<file path="src/rtl/mul_div_pkg.sv">
// Shared definitions for the iterative multiplier/divider: FSM state encoding,
// mode encoding and the iteration-counter width.
package mul_div_pkg;

  typedef enum logic [1:0] {
    IDLE = 2'd0,
    RUN  = 2'd1,
    DONE = 2'd2
  } state_t;

  localparam logic MODE_MUL = 1'b0;
  localparam logic MODE_DIV = 1'b1;

  // Counter must hold A_WIDTH itself, not just A_WIDTH-1.
  function automatic int cnt_width(input int a_width);
    return $clog2(a_width + 1);
  endfunction

endpackage

</file>
<file path="src/rtl/mul_div_step.sv">
// One combinational iteration of shift-add multiply or restoring divide,
// built around a single shared add/subtract unit.
module mul_div_addsub #(
  parameter int W = 4
) (
  input  logic [W-1:0] i_x,
  input  logic [W-1:0] i_y,
  input  logic         i_sub,
  output logic [W-1:0] o_sum,
  output logic         o_carry
);
  logic [W-1:0] w_y;

  // Subtraction as x + ~y + 1; carry out high means no borrow.
  assign w_y = i_sub ? ~i_y : i_y;
  assign {o_carry, o_sum} = {1'b0, i_x} + {1'b0, w_y} + {{W{1'b0}}, i_sub};
endmodule

module mul_div_step
  import mul_div_pkg::*;
#(
  parameter int B_WIDTH = 3
) (
  input  logic               i_mode,
  input  logic [B_WIDTH:0]   i_acc,
  input  logic               i_a_bit,
  input  logic [B_WIDTH-1:0] i_oper,
  output logic [B_WIDTH:0]   o_acc,
  output logic               o_bit
);
  logic [B_WIDTH:0] w_x;
  logic [B_WIDTH:0] w_sum;
  logic             w_carry;
  logic [B_WIDTH:0] w_mul_s;

  // Divide shifts the next dividend bit into the partial remainder first.
  assign w_x = (i_mode == MODE_DIV) ? {i_acc[B_WIDTH-1:0], i_a_bit} : i_acc;

  mul_div_addsub #(.W(B_WIDTH + 1)) u_addsub (
    .i_x     (w_x),
    .i_y     ({1'b0, i_oper}),
    .i_sub   (i_mode),
    .o_sum   (w_sum),
    .o_carry (w_carry)
  );

  assign w_mul_s = i_a_bit ? w_sum : i_acc;

  always_comb begin
    o_acc = '0;
    o_bit = 1'b0;
    if (i_mode == MODE_DIV) begin
      if (w_carry) begin
        o_acc = w_sum;
        o_bit = 1'b1;
      end else begin
        o_acc = w_x;
        o_bit = 1'b0;
      end
    end else begin
      o_acc = {1'b0, w_mul_s[B_WIDTH:1]};
      o_bit = w_mul_s[0];
    end
  end
endmodule

</file>
<file path="src/rtl/seq_mul_div.sv">
// Iterative unsigned multiplier/divider retiring one operand bit per cycle.
// Start is sampled in IDLE/DONE; Valid is a one-cycle pulse while in DONE.
module seq_mul_div
  import mul_div_pkg::*;
#(
  parameter int A_WIDTH = 6,
  parameter int B_WIDTH = 3
) (
  input  logic                       CLK,
  input  logic                       RST,
  input  logic                       Start,
  input  logic                       Div_nMul,
  input  logic [A_WIDTH-1:0]         OperA,
  input  logic [B_WIDTH-1:0]         OperB,
  input  logic [B_WIDTH-1:0]         OperD,
  output logic                       Busy,
  output logic                       Valid,
  output logic [A_WIDTH+B_WIDTH-1:0] Result,
  output logic [B_WIDTH-1:0]         Remainder,
  output logic                       DivZero,
  output logic [1:0]                 Dbg_State
);
  localparam int CW = cnt_width(A_WIDTH);
  localparam logic [1:0] S_IDLE = IDLE;
  localparam logic [1:0] S_RUN  = RUN;
  localparam logic [1:0] S_DONE = DONE;

  logic [1:0]                   r_state;
  logic [CW-1:0]                r_cnt;
  logic                         r_mode;
  logic [B_WIDTH:0]             r_acc;
  logic [A_WIDTH-1:0]           r_a;
  logic [B_WIDTH-1:0]           r_oper;
  logic [A_WIDTH+B_WIDTH-1:0]   r_result;
  logic [B_WIDTH-1:0]           r_rem;
  logic                         r_divzero;

  logic               w_a_bit;
  logic [B_WIDTH:0]   w_acc_nx;
  logic               w_bit;
  logic [A_WIDTH-1:0] w_a_nx;
  logic               w_accept;
  logic               w_dz_req;

  // Multiply consumes A from the LSB end; divide from the MSB end, with
  // quotient bits filling in behind.
  assign w_a_bit = r_mode ? r_a[A_WIDTH-1] : r_a[0];
  assign w_a_nx  = r_mode ? {r_a[A_WIDTH-2:0], w_bit} : {w_bit, r_a[A_WIDTH-1:1]};

  mul_div_step #(.B_WIDTH(B_WIDTH)) u_step (
    .i_mode  (r_mode),
    .i_acc   (r_acc),
    .i_a_bit (w_a_bit),
    .i_oper  (r_oper),
    .o_acc   (w_acc_nx),
    .o_bit   (w_bit)
  );

  assign w_accept = Start && ((r_state == S_IDLE) || (r_state == S_DONE));
  assign w_dz_req = (Div_nMul == MODE_DIV) && (OperD == '0);

  always_ff @(posedge CLK) begin
    if (RST) begin
      r_state   <= S_IDLE;
      r_cnt     <= '0;
      r_mode    <= MODE_MUL;
      r_acc     <= '0;
      r_a       <= '0;
      r_oper    <= '0;
      r_result  <= '0;
      r_rem     <= '0;
      r_divzero <= 1'b0;
    end else begin
      case (r_state)
        S_IDLE, S_DONE: begin
          if (w_accept && w_dz_req) begin
            r_state   <= S_DONE;
            r_result  <= {{B_WIDTH{1'b0}}, {A_WIDTH{1'b1}}};
            r_rem     <= '0;
            r_divzero <= 1'b1;
          end else if (w_accept) begin
            r_state <= S_RUN;
            r_mode  <= Div_nMul;
            r_oper  <= Div_nMul ? OperD : OperB;
            r_a     <= OperA;
            r_acc   <= '0;
            r_cnt   <= CW'(A_WIDTH);
          end else begin
            r_state <= S_IDLE;
          end
        end
        S_RUN: begin
          r_acc <= w_acc_nx;
          r_a   <= w_a_nx;
          r_cnt <= r_cnt - CW'(1);
          if (r_cnt == CW'(1)) begin
            r_state   <= S_DONE;
            r_divzero <= 1'b0;
            if (r_mode == MODE_DIV) begin
              r_result <= {{B_WIDTH{1'b0}}, w_a_nx};
              r_rem    <= w_acc_nx[B_WIDTH-1:0];
            end else begin
              r_result <= {w_acc_nx[B_WIDTH-1:0], w_a_nx};
              r_rem    <= '0;
            end
          end
        end
        default: r_state <= S_IDLE;
      endcase
    end
  end

  assign Busy      = (r_state == S_RUN);
  assign Valid     = (r_state == S_DONE);
  assign Result    = r_result;
  assign Remainder = r_rem;
  assign DivZero   = r_divzero;
  assign Dbg_State = r_state;
endmodule
</file>
<file path="config.mk">
export PLATFORM = ihp-sg13g2
export DESIGN_NAME = seq_mul_div
export DESIGN_NICKNAME = d
export VERILOG_FILES = /design/src/rtl/mul_div_pkg.sv /design/src/rtl/mul_div_step.sv /design/src/rtl/seq_mul_div.sv
export SDC_FILE = /design/constraint.sdc
export NUM_CORES = 1
export LEC_CHECK = 0
export BUFFER_PORTS_ARGS = -buffer_cell sg13g2_buf_2
export CORE_UTILIZATION = 52
export DETAILED_ROUTE_END_ITERATION = 7
export MAX_ROUTING_LAYER = Metal4
export PLACE_DENSITY = 0.79
export SYNTH_ARGS = -nofsm -noshare
export SYNTH_HDL_FRONTEND = slang
export SYNTH_SLANG_ARGS = --single-unit
</file>
<file path="constraint.sdc">
create_clock -name CLK -period 1.2 [get_ports CLK]
set_clock_uncertainty 0.05 [all_clocks]
set_input_delay 0.12 -clock CLK [delete_from_list [all_inputs] [get_ports CLK]]
set_output_delay 0.12 -clock CLK [all_outputs]
set_load 0.02 [all_outputs]
</file>
# [After elaboration in Yosys (flattened, before gate mapping)]
# Index checks and enable logic that the tools add are counted.
[word_totals] wordCells=66 input_bits=16 out_inout_bits=17 ff_bits=32
[op_classes] bitwise_logic=2 eq_ne=7 add_sub_neg=3 mux=34 n_reduce_logical=11
[ops] cell="4-bit 2-to-1 mux" count=7
[ops] cell="9-bit 2-to-1 mux" count=3
[ops] cell="3-bit 2-to-1 mux" count=6
[ops] cell="6-bit 2-to-1 mux" count=3
[ops] cell="9-bit one-hot mux with 2 select lines" count=1
[ops] cell="3-bit one-hot mux with 2 select lines" count=2
[ops] cell="6-bit one-hot mux with 2 select lines" count=1
[ops] cell="3-bit AND reduction" count=3
[ops] cell="4-bit one-hot mux with 2 select lines" count=1
[ops] cell="1-bit 2-to-1 mux" count=6
[ops] cell="2-bit inequality test, second input constant" count=3
[ops] cell="4-bit by 4-bit adder with 5-bit output" count=1
[ops] cell="5-bit by 1-bit adder with 5-bit output" count=1
[ops] cell="2-bit 2-to-1 mux" count=2
[ops] cell="3-bit NOT with 4-bit output" count=1
[ops] cell="2-bit one-hot mux with 2 select lines" count=1
[ops] cell="3-bit by 1-bit equality test with 1-bit output, second input constant" count=1
[ops] cell="1-bit logical AND" count=3
[ops] cell="3-bit logical NOT" count=1
[ops] cell="3-bit by 1-bit subtractor with 3-bit output, second input constant" count=1
[ops] cell="2-bit by 1-bit equality test with 1-bit output, second input constant" count=1
[ops] cell="2-bit equality test, second input constant" count=1
[ops] cell="2-bit logical NOT" count=1
[ops] cell="2-bit by 1-bit inequality test with 1-bit output, second input constant" count=1
[ops] cell="other kinds (5)" count=5

# [Logic depth before layout (Yosys ltp)]
# Gate-level depths: netlist of run 1.
[logic_depth] ltp_word=10 depth_mapped=8 depth_no_buf=7

# [By module]
# From an unflattened synthesis of run 1, not the netlist that was laid out.
[unflattened] cells_unflattened=225 hier_area_um2=3674.0
[by_module_without_submodules] mod="seq_mul_div" area_each_um2=2904.8 n_inst=1 seq_area_each_um2=1567.6 cells_per_inst=164
[by_module_without_submodules] mod="mul_div_addsub" area_each_um2=437.2 n_inst=1 seq_area_each_um2=0.0 cells_per_inst=42
[by_module_without_submodules] mod="mul_div_step" area_each_um2=332.0 n_inst=1 seq_area_each_um2=0.0 cells_per_inst=19

# [Worst setup path after synthesis of run 1]
# Ideal clock, no wire load.
[synth_timing] kind="register to register" startpoint="register r_oper[0]" endpoint="register r_acc[0]" required_ns=1.014 synth_period_minus_slack_ns=1.194 path_stages_with_launch=8 setup_time_ns=0.136 slack_ns=0.006 arrival_ns=1.009 cell_sequence="dfrbpq_1 -> buf_16 -> nor2b_2 -> a221oi_1 -> or3_1 -> a221oi_1 -> nor2b_1 -> a221oi_1"
[synth_between] elab_chain_len=7
[synth_lines] element="start: declaration" line_no="seq_mul_div.sv:33" rtl="logic [B_WIDTH-1:0] r_oper;"
[synth_lines] element="start signal: assignment" line_no="seq_mul_div.sv:84" rtl="r_oper <= Div_nMul ? OperD : OperB;"
[synth_lines] element="3-bit NOT with 4-bit output" line_no="mul_div_step.sv:15" rtl="assign w_y = i_sub ? ~i_y : i_y;"
[synth_lines] element="4-bit 2-to-1 mux (*)" line_no="mul_div_step.sv:15"
[synth_lines] element="4-bit by 4-bit adder with 5-bit output (*)" line_no="mul_div_step.sv:16" rtl="assign {o_carry, o_sum} = {1'b0, i_x} + {1'b0, w_y} + {{W{1'b0}}, i_sub};"
[synth_lines] element="5-bit by 1-bit adder with 5-bit output (*)" line_no="mul_div_step.sv:16"
[synth_lines] element="4-bit 2-to-1 mux (on tied branches)" line_no="mul_div_step.sv:47, mul_div_step.sv:53"
[synth_lines] element="4-bit 2-to-1 mux (*)" line_no="mul_div_step.sv:52" rtl="if (i_mode == MODE_DIV) begin"
[synth_lines] element="4-bit one-hot mux with 2 select lines (*)" line_no="seq_mul_div.sv:74" rtl="case (r_state)"
[synth_lines] element="end signal: assignment" line_no="seq_mul_div.sv:93" rtl="r_acc <= w_acc_nx;"
[synth_lines] element="end: declaration" line_no="seq_mul_div.sv:31" rtl="logic [B_WIDTH:0] r_acc;"
# Every way passes the cells marked *; elsewhere a longest branch is shown, timed or not.
# A chain may end at the register's enable or synchronous reset.

# [Final worst setup path of run 1]
[layout_timing] startpoint="register r_acc[0]" endpoint="register r_rem[2] (netlist: Remainder[2])"
[layout_between] elab_chain_len=8
[layout_lines] element="4-bit 2-to-1 mux (*)" line_no="mul_div_step.sv:37" rtl="assign w_x = (i_mode == MODE_DIV) ? {i_acc[B_WIDTH-1:0], i_a_bit} : i_acc;"
[layout_lines] element="4-bit by 4-bit adder with 5-bit output (*)" line_no="mul_div_step.sv:16"
[layout_lines] element="5-bit by 1-bit adder with 5-bit output (*)" line_no="mul_div_step.sv:16"
[layout_lines] element="4-bit 2-to-1 mux (on tied branches)" line_no="mul_div_step.sv:47, mul_div_step.sv:53"
[layout_lines] element="4-bit 2-to-1 mux (*)" line_no="mul_div_step.sv:52"
[layout_lines] element="3-bit 2-to-1 mux (*)" line_no="seq_mul_div.sv:99" rtl="if (r_mode == MODE_DIV) begin"
[layout_lines] element="3-bit 2-to-1 mux (*)" line_no="seq_mul_div.sv:96" rtl="if (r_cnt == CW'(1)) begin"
[layout_lines] element="3-bit one-hot mux with 2 select lines (*)" line_no="seq_mul_div.sv:74"
[layout_lines] element="end signal: assignment" line_no="seq_mul_div.sv:101" rtl="r_rem <= w_acc_nx[B_WIDTH-1:0];"
[layout_lines] element="end: declaration" line_no="seq_mul_div.sv:35" rtl="logic [B_WIDTH-1:0] r_rem;"
# Every way passes the cells marked *; elsewhere a longest branch is shown, timed or not. The select of a mux whose other input is x is not followed.

==> results.ini, run 1 <==
[outcome]
status=finished, violations left
violations=setup timing

[global_routing]
antenna_found_initial=0
first_global_vias=2098
grt_max_degree=9
grt_pass1_wl_mm=12.7
track_usage_pct=11.1
grt_overflow=0

[detailed_routing]
wl_metal4_um=507
wirelength_mm=8.21
remaining_drc_errors=0
via_count=2245
dr.pass1.iters=4
ant_nets=0
wl_metal2_mm=4.39
first_iter_violations=229
wire_per_inst_um=21.1
avgViaCountPerCell=5.76
wl_metal3_mm=3.32

[placed_design]
place.gp.congestion=0.616
post-dp-hpwl_mm=6.15
io_buffers=32

[job]
drv_cap=0

[synth]
synthMuxAreaShare_pct=5.77
yosys.area_share.simple_pct=26.7
yosysWarnings=1
synthCells=260
synth_seq_cells=32
ys_seq_area_share_pct=41.5
synth_most_common_cell=dfrbpq_1
syn_area_per_cell_um2=14.5
yosys.area.top_type=dfrbpq_1
synth_commonest_cells=dfrbpq_1 (32), nor2_1 (31), a21oi_1 (30)
synthTopCellsByArea=dfrbpq_1 (42%), a21oi_1 (7.2%), o21ai_1 (6.3%)
yosys_most_used_dff=dfrbpq_1
syn_area_mm2=0.00377
synth_top_area_share_pct=41.5
synth_cell_types=32
synth_compound_area_share_pct=17.8
synth_xor_area_share_pct=1.54
synth_comb_area_leader=simple AND/OR/NAND/NOR gates

[timing]
timing.final.crit_share_pct=102
finalSetupViolations=4
whs_ns=0.0877
tightestPinTransition_ns=0.201
hold_viol=0
slew_headroom_pct=92.0
drv_slew=0
finalCriticalPeriod_ns=1.23
fin_ws_ns=-0.0297
rsz0062_at_grt=true
fmax_mhz=813
drv_fanout=0

[finish]
nets=408
drive_above_1_share_pct=22.1
area_growth_pct=30.9
final_util_pct=70.3
diodes=0

[min_path]
min_path_type=input port to flop

[floorplan]
dieArea_mm2=0.0144
io_pins=33
dieHeight_um=120
core_area_mm2=0.00703
tap_cells=0
die_w_um=120
row_count=22
start_util_pct=53.7

[clocking]
tritoncts=built
clk_path_buf_depth=2
numClockSinks=32
clk_latency_ns=0.22
path_clk_slew_ns=0.04
cts_root_buffer=buf_4
h-tree-depth=3
cts_buffers=9

[critical_path]
cp.required_ns=1.24
critPathMaxFanout=5
crit_type=flop to flop
cp-end-kind=flop
worstPathArrival_ns=1.27
cp-start-kind=flop

[power_and_ir_drop]
leakage_nw=158
vdd_drop_max_uv=4040
p_per_area_mw_per_mm2=527

worst paths after layout:
kind / from / end / slack, ns / cells past startpoint
setup / recovery: r_acc[0] / Remainder[2] / -0.03 / 7
hold / removal: OperB[2] / r_oper[2] / 0.09 / 3
hold reg to reg: Result[1] / Result[1] / 0.24 / 2
setup reg to reg: r_acc[0] / Remainder[2] / -0.03 / 7
critical path, stage by stage (launching register included):
cell      delay [ns]
dfrbpq_2        0.21
buf_1           0.08
nand2b_1        0.09
a21oi_2         0.15
a22oi_1         0.15
nor4_2          0.20
o21ai_1         0.09
a21oi_1         0.07
power breakdown:
| part | internal, W | switching [W] |
|---|---|---|
| clock network | 0.000274 | 0.000244 |
| registers | 0.00154 | 0.0000469 |
| logic | 0.000231 | 0.000273 |
area by class of cell:
cell class | instances | area (um^2)
tie | 32 | 232
timing repair buffer | 106 | 904
sequential | 32 | 1580
inverter | 12 | 76.2
multi-input combinational | 199 | 2010
fill | 347 | 2090
clock buffer | 9 | 131
flip-flops by register name, summed over array words and instances, names as in the netlist:
name	cells
DivZero	1
r_cnt	3
Remainder	3
Result	9
r_acc	4
r_a	6
r_oper	3
r_mode	1
Dbg_State	2
cells in the final DEF (no fill, tap or decap), drive strengths merged:
cell type	count
nor2b	9
mux2	12
and2	3
inv	12
a22oi	2
buf	115
or2	3
nand4	3
nor2	33
o21ai	26
a221oi	7
and3	1
a21oi	32
nand3b	4
dfrbpq	32
nor3	12
or4	2
nand3	8
nor4	3
a21o	1
tiehi	32
or3	3
nand2	20
nand2b	11
xnor2	4
routing by layer:
layer   track usage (%)  part of all wire (%)
Metal2             21.4                    53
Metal3             11.6                    40
Metal4                0                   6.2
Metal5                -                     0
repair_timing:
item / CTS / global route
setup buffers: 10 / 20
endpoints found under the setup margin: 7 / 23
hold buffers: 0 / 0
hold endpoints to repair: 0 / 0
pin swaps: 10 / 25
resized for setup: 13 / 22
stage by stage:
| step | instances | worst slack (ns) | instance area, um^2 | TNS [ns] | power, W |
|---|---|---|---|---|---|
| finish | 390 | -0.0297 | 4940 | -0.0864 | 0.00260 |
| global route | 390 | -0.124 | 4940 | -0.619 | 0.00271 |
| CTS | 373 | -0.0110 | 4730 | -0.0110 | 0.00257 |
| detailed placement | 354 | -0.0990 | 4490 | -0.324 | 0.00203 |
| global placement | 354 | -0.0365 | 4490 | -0.0721 | 0.00202 |
| floorplan | 291 | 0.00582 | 4000 | 0 | 0.00189 |
kinds of logic after synthesis:
group,Yosys count
and+or+nand+nor,115
AOI/OAI and AO/OA,68
DFF,32
buffers and inverters,28
muxes,12
xor gates and xnor gates,4
other,1
No activity file was read; power rests on OpenSTA's default activity.
==> inputs of run 2 (changes only) <==
- CORE_ASPECT_RATIO: unset -> 0.7
- GPL_TIMING_DRIVEN: unset -> 0
==> run 2 against run 1 <==
The flow still finishes with violations (setup timing). Sequential power about the same. Clock power grew 3%. Final area is 0.62% higher. Register-to-register slack worse by 0.09 ns. First-iteration DRC count decreased by 9.6%. Sequential share of layout area shrank 0.20 points. Cell count is 3.6% lower. Critical path depth is 2 higher. Sequential cell count did not move. Count of clock-buffer cells in the layout unchanged. Total power rose by 2.2%. Critical endpoint is now r_acc[0]. Die area up 0.66%.
==> results.ini, run 2 (synthesis results as in run 1) <==
[timing]
rsz0062_at_grt=true
hold_viol=0
tns_ns=-0.625
slew_headroom_pct=90.7
finalSetupViolations=10
whs_ns=0.0655
timing.final.crit_share_pct=110
finalCriticalPeriod_ns=1.32
fmax_mhz=756
tightestPinTransition_ns=0.233
drv_slew=0
fin_ws_ns=-0.123
drv_fanout=0

[critical_path]
cp-start-kind=flop
cp.required_ns=1.24
timing.rr.start=r_acc[1]
critPathMaxFanout=6
cp-end-kind=flop
r2r.worst_path.cells=9
worstPathArrival_ns=1.36
reg2reg_to=r_acc[0]
reg2reg_setup_slack_ns=-0.12
crit_type=flop to flop

[job]
drv_cap=0

[clocking]
clk_latency_ns=0.23
h-tree-depth=3
cts_root_buffer=buf_4
cts_hold_buf=0
tritoncts=built
clk_path_buf_depth=2
cts_buffers=9
path_clk_slew_ns=0.04
numClockSinks=32

[global_routing]
first_global_vias=2250
use_metal4_pct=0.203
grt_overflow=0
grtUsagemetal2_pct=23.1
track_usage_pct=12.7
antenna_found_initial=0
grt_max_degree=9
metal3_usage_pct=14.1
grt_pass1_wl_mm=14.3
top_usage_layer=Metal2

[finish]
final_cell_area_mm2=0.00497
area_growth_pct=31.7
final_cell_mix=buf_2 (43), buf_1 (38), tiehi (32)
drive_above_1_share_pct=24.7
nets=394
final_common_cell=buf_2
final_cells=376
largest_reg_flops=9
diodes=0

[detailed_routing]
ant_nets=0
via_count=2299
first_iter_violations=207
avgViaCountPerCell=6.11
wire_per_inst_um=25.4
wirelength_mm=9.56
remaining_drc_errors=0
dr.pass1.iters=4

[min_path]
min_path_cells=3
min_path_type=input port to flop
worstHoldStart=Div_nMul
whs_endpoint=r_mode

[power_and_ir_drop]
p_per_area_mw_per_mm2=535
vdd_drop_max_uv=11800
p_total_w=0.00266
leakage_nw=150

[floorplan]
dieHeight_um=106
start_util_pct=54.8
core_area_mm2=0.00689
dieArea_mm2=0.0145
io_pins=33
die_w_um=137
row_count=18
tap_cells=0

[placed_design]
io_buffers=32
dpl.cell_count=339
place.gp.congestion=0.585
post-dp-hpwl_mm=6.75
postPlaceCellArea_mm2=0.00441

[outcome]
status=finished, violations left
violations=setup timing

## run 2: per-layer routing
metal   part of all wire, %  routed length, um
Metal2                   50               4770
Metal4                  7.2                686
Metal3                   43               4100
Metal5                    0                  0
## run 2: final cells by class
| cell class | count | area (um^2) |
|---|---|---|
| fill | 330 | 1920 |
| buffer | 13 | 132 |
| timing repair buffer | 79 | 778 |
| inverter | 12 | 68.9 |
| tie | 32 | 232 |
| sequential | 32 | 1580 |
| clock buffer | 9 | 131 |
| multi-input combinational | 199 | 2040 |
## run 2: worst max-delay path by stage
| stage | from | to | cells after the start |
|---|---|---|---|
| 6_report | r_acc[1] | r_acc[0] | 9 |
| 5_1_grt | r_acc[1] | r_acc[1] | 9 |
| 4_1_cts | r_acc[1] | r_acc[1] | 9 |
| 3_5_place_dp | r_oper[0] | r_acc[0] | 8 |
| 3_3_place_gp | r_oper[0] | r_acc[0] | 7 |
| 2_1_floorplan | r_oper[0] | r_acc[0] | 7 |
## run 2: timing repair
item | in CTS | in global routing
pin swaps | 20 | 15
endpoints found under the hold margin | 0 | 0
gates resized for setup | 45 | 16
endpoints found under the setup margin | 23 | 24
cloned | 0 | 0
setup buffers | 22 | 11
## run 2: through the flow
step | worst slack, ns | utilization, %
floorplan | 0.00582 | -
global placement | -0.132 | 62.2
detailed placement | -0.392 | 63.9
CTS | -0.0389 | 70.2
global route | -0.210 | 72.1
finish | -0.123 | 72.1
## run 2: power breakdown
group	switching (W)	total [W]	internal, W
clock	0.000260	0.000534	0.000274
sequential	0.0000453	0.00158	0.00154
combinational	0.000299	0.000545	0.000246
total	0.000604	0.00266	0.00206
## run 2: worst max-delay path: stages, from the launching register on
cell      delay [ns]
dfrbpq_2        0.19
buf_8           0.08
buf_16          0.07
buf_1           0.07
nand2b_1        0.05
nand2b_1        0.12
or3_1           0.16
a221oi_1        0.16
nor2b_2         0.16
a221oi_1        0.08
==> inputs of run 3 (changes only) <==
- CORE_UTILIZATION: 52 -> 62
- PLACE_DENSITY: 0.79 -> 0.89
- clock period: 1.2 -> 1.6 ns (I/O delays scaled with it)
==> run 3 against run 2 <==
The run now ends clean. Global-route usage rose by 1.1 points. Core utilization up 9.2 points. Via count fell by 7.3%. Sequential share of layout area rose by 2.6 points. Register-to-register slack gained 0.21 ns. Count of clock-buffer cells in the layout is the same. Critical path depth is 1 lower. Maximum frequency fell by 13%. Setup slack improved by 0.21 ns. Non-clock buffer count down 27. Critical endpoint unchanged. Largest power group unchanged.
==> results.ini, run 3 (synthesis results as in run 1) <==
[outcome]
status=complete, no violations

[timing]
timing.final.crit_share_pct=94.7
slew_headroom_pct=90.9
drv_fanout=0
drv_slew=0
finalCriticalPeriod_ns=1.52
fmax_mhz=660
tns_ns=0
finalSetupViolations=0
hold_viol=0
fin_ws_ns=0.0845
rsz0062_at_grt=false
tightestPinTransition_ns=0.229

[floorplan]
dieHeight_um=100
start_util_pct=67.4
tap_cells=0
dieArea_mm2=0.0129
io_pins=33
die_w_um=128
row_count=16
core_area_mm2=0.00560

[power_and_ir_drop]
vdd_drop_max_uv=3690
seq_power_share_pct=61.2
p_sw_w=0.000428
p_int_w=0.00150
comb_power_share_pct=18.1
p_per_area_mw_per_mm2=423
power.share.clock_pct=20.7
p_total_w=0.00192
switching_share_pct=22.2
leakage_nw=89.6

[critical_path]
r2r.worst_path.cells=8
timing.rr.start=r_oper[2]
reg2reg_setup_slack_ns=0.08
cp.required_ns=1.64
reg2reg_to=r_acc[0]
worstPathArrival_ns=1.56
critPathMaxFanout=8
cp-start-kind=flop
crit_type=flop to flop
crit_start=r_oper[2]
endpoint=r_acc[0]
cp-end-kind=flop

[global_routing]
track_usage_pct=13.8
antenna_found_initial=0
grt_max_degree=9
first_global_vias=2095
grt_pass1_wl_mm=13.5
grt_overflow=0

[clocking]
cts_root_buffer=buf_4
clk_latency_ns=0.23
cts_buffers=9
path_clk_slew_ns=0.04
tritoncts=built
numClockSinks=32
clk_path_buf_depth=2
cts_hold_buf=0
h-tree-depth=3

[placed_design]
post-dp-hpwl_mm=6.67
io_buffers=32
place.gp.congestion=0.616
dpl.cell_count=339
pre_cts_slack_ns=-0.00000844

[finish]
drive_above_1_share_pct=15.8
final_cells=349
nets=367
final_common_cell=buf_2
area_growth_pct=20.7
diodes=0
final_cell_mix=buf_2 (37), dfrbpq_1 (32), tiehi (32)
largest_reg_flops=9

[min_path]
worstHoldStart=RST
min_path_type=input port to flop

[detailed_routing]
wire_per_inst_um=24.3
wirelength_mm=8.49
via_count=2131
wl_metal3_mm=3.90
avgViaCountPerCell=6.11
first_iter_violations=309
remaining_drc_errors=0
dr.pass1.iters=4
ant_nets=0
wl_metal2_mm=4.00
wl_metal4_um=590

[job]
drv_cap=0

-- run 3: worst min-delay path by stage --
stage	to	slack [ns]	cells after the start
2_1_floorplan	r_mode	0.22	2
3_3_place_gp	Result[2]	0.23	2
3_5_place_dp	Result[1]	0.23	2
4_1_cts	r_cnt[1]	0.09	3
5_1_grt	r_cnt[1]	0.09	3
6_report	r_cnt[1]	0.09	3
-- run 3: final cells by class --
type / count / area (um^2)
Fill cell: 239 / 1050
Tie cell: 32 / 232
Timing Repair Buffer: 49 / 419
Multi-Input combinational cell: 199 / 1960
Inverter: 12 / 67.1
Buffer: 16 / 174
Sequential cell: 32 / 1570
Clock buffer: 9 / 131
-- run 3: metal layers --
layer / vias to the layer above / GRT usage (%) / share of wire (%)
Metal1: 1081 / - / -
Metal2: 928 / 25.3 / 47
Metal3: 122 / 15.3 / 46
Metal4: 0 / 0.230 / 6.9
Metal5: - / - / 0
-- run 3: metrics by stage --
stage                     instance area [um^2]  hold WS (ns)  util, %
final                                     4550        0.0938     81.3
after detailed placement                  4410         0.232     78.6
after floorplan                           4000         0.216        -
after global placement                    4290         0.227     76.6
after global routing                      4550        0.0919     81.3
after CTS                                 4540        0.0904     81.0
-- run 3: what timing repair did --
| action | CTS | global route |
|---|---|---|
| endpoints found under the setup margin | 0 | 8 |
| setup buffers | 0 | 1 |
| resized for setup | 0 | 4 |
-- run 3: worst max-delay path: stages, from the launching register on --
cell and delay, ns:
dfrbpq_1 0.19, buf_8 0.08, buf_1 0.15, nor2b_1 0.24
nor3_1 0.10, or3_1 0.16, a221oi_1 0.18, nor2b_1 0.16
a221oi_1 0.08
-- run 3: power groups by stage --
stage          Sequential [W]  Clock [W]  Combinational (W)
2_1_floorplan         0.00119          0           0.000230
3_3_place_gp          0.00119          0           0.000306
3_5_place_dp          0.00119          0           0.000334
4_1_cts               0.00118   0.000402           0.000335
5_1_grt               0.00118   0.000429           0.000381
6_report              0.00118   0.000399           0.000348
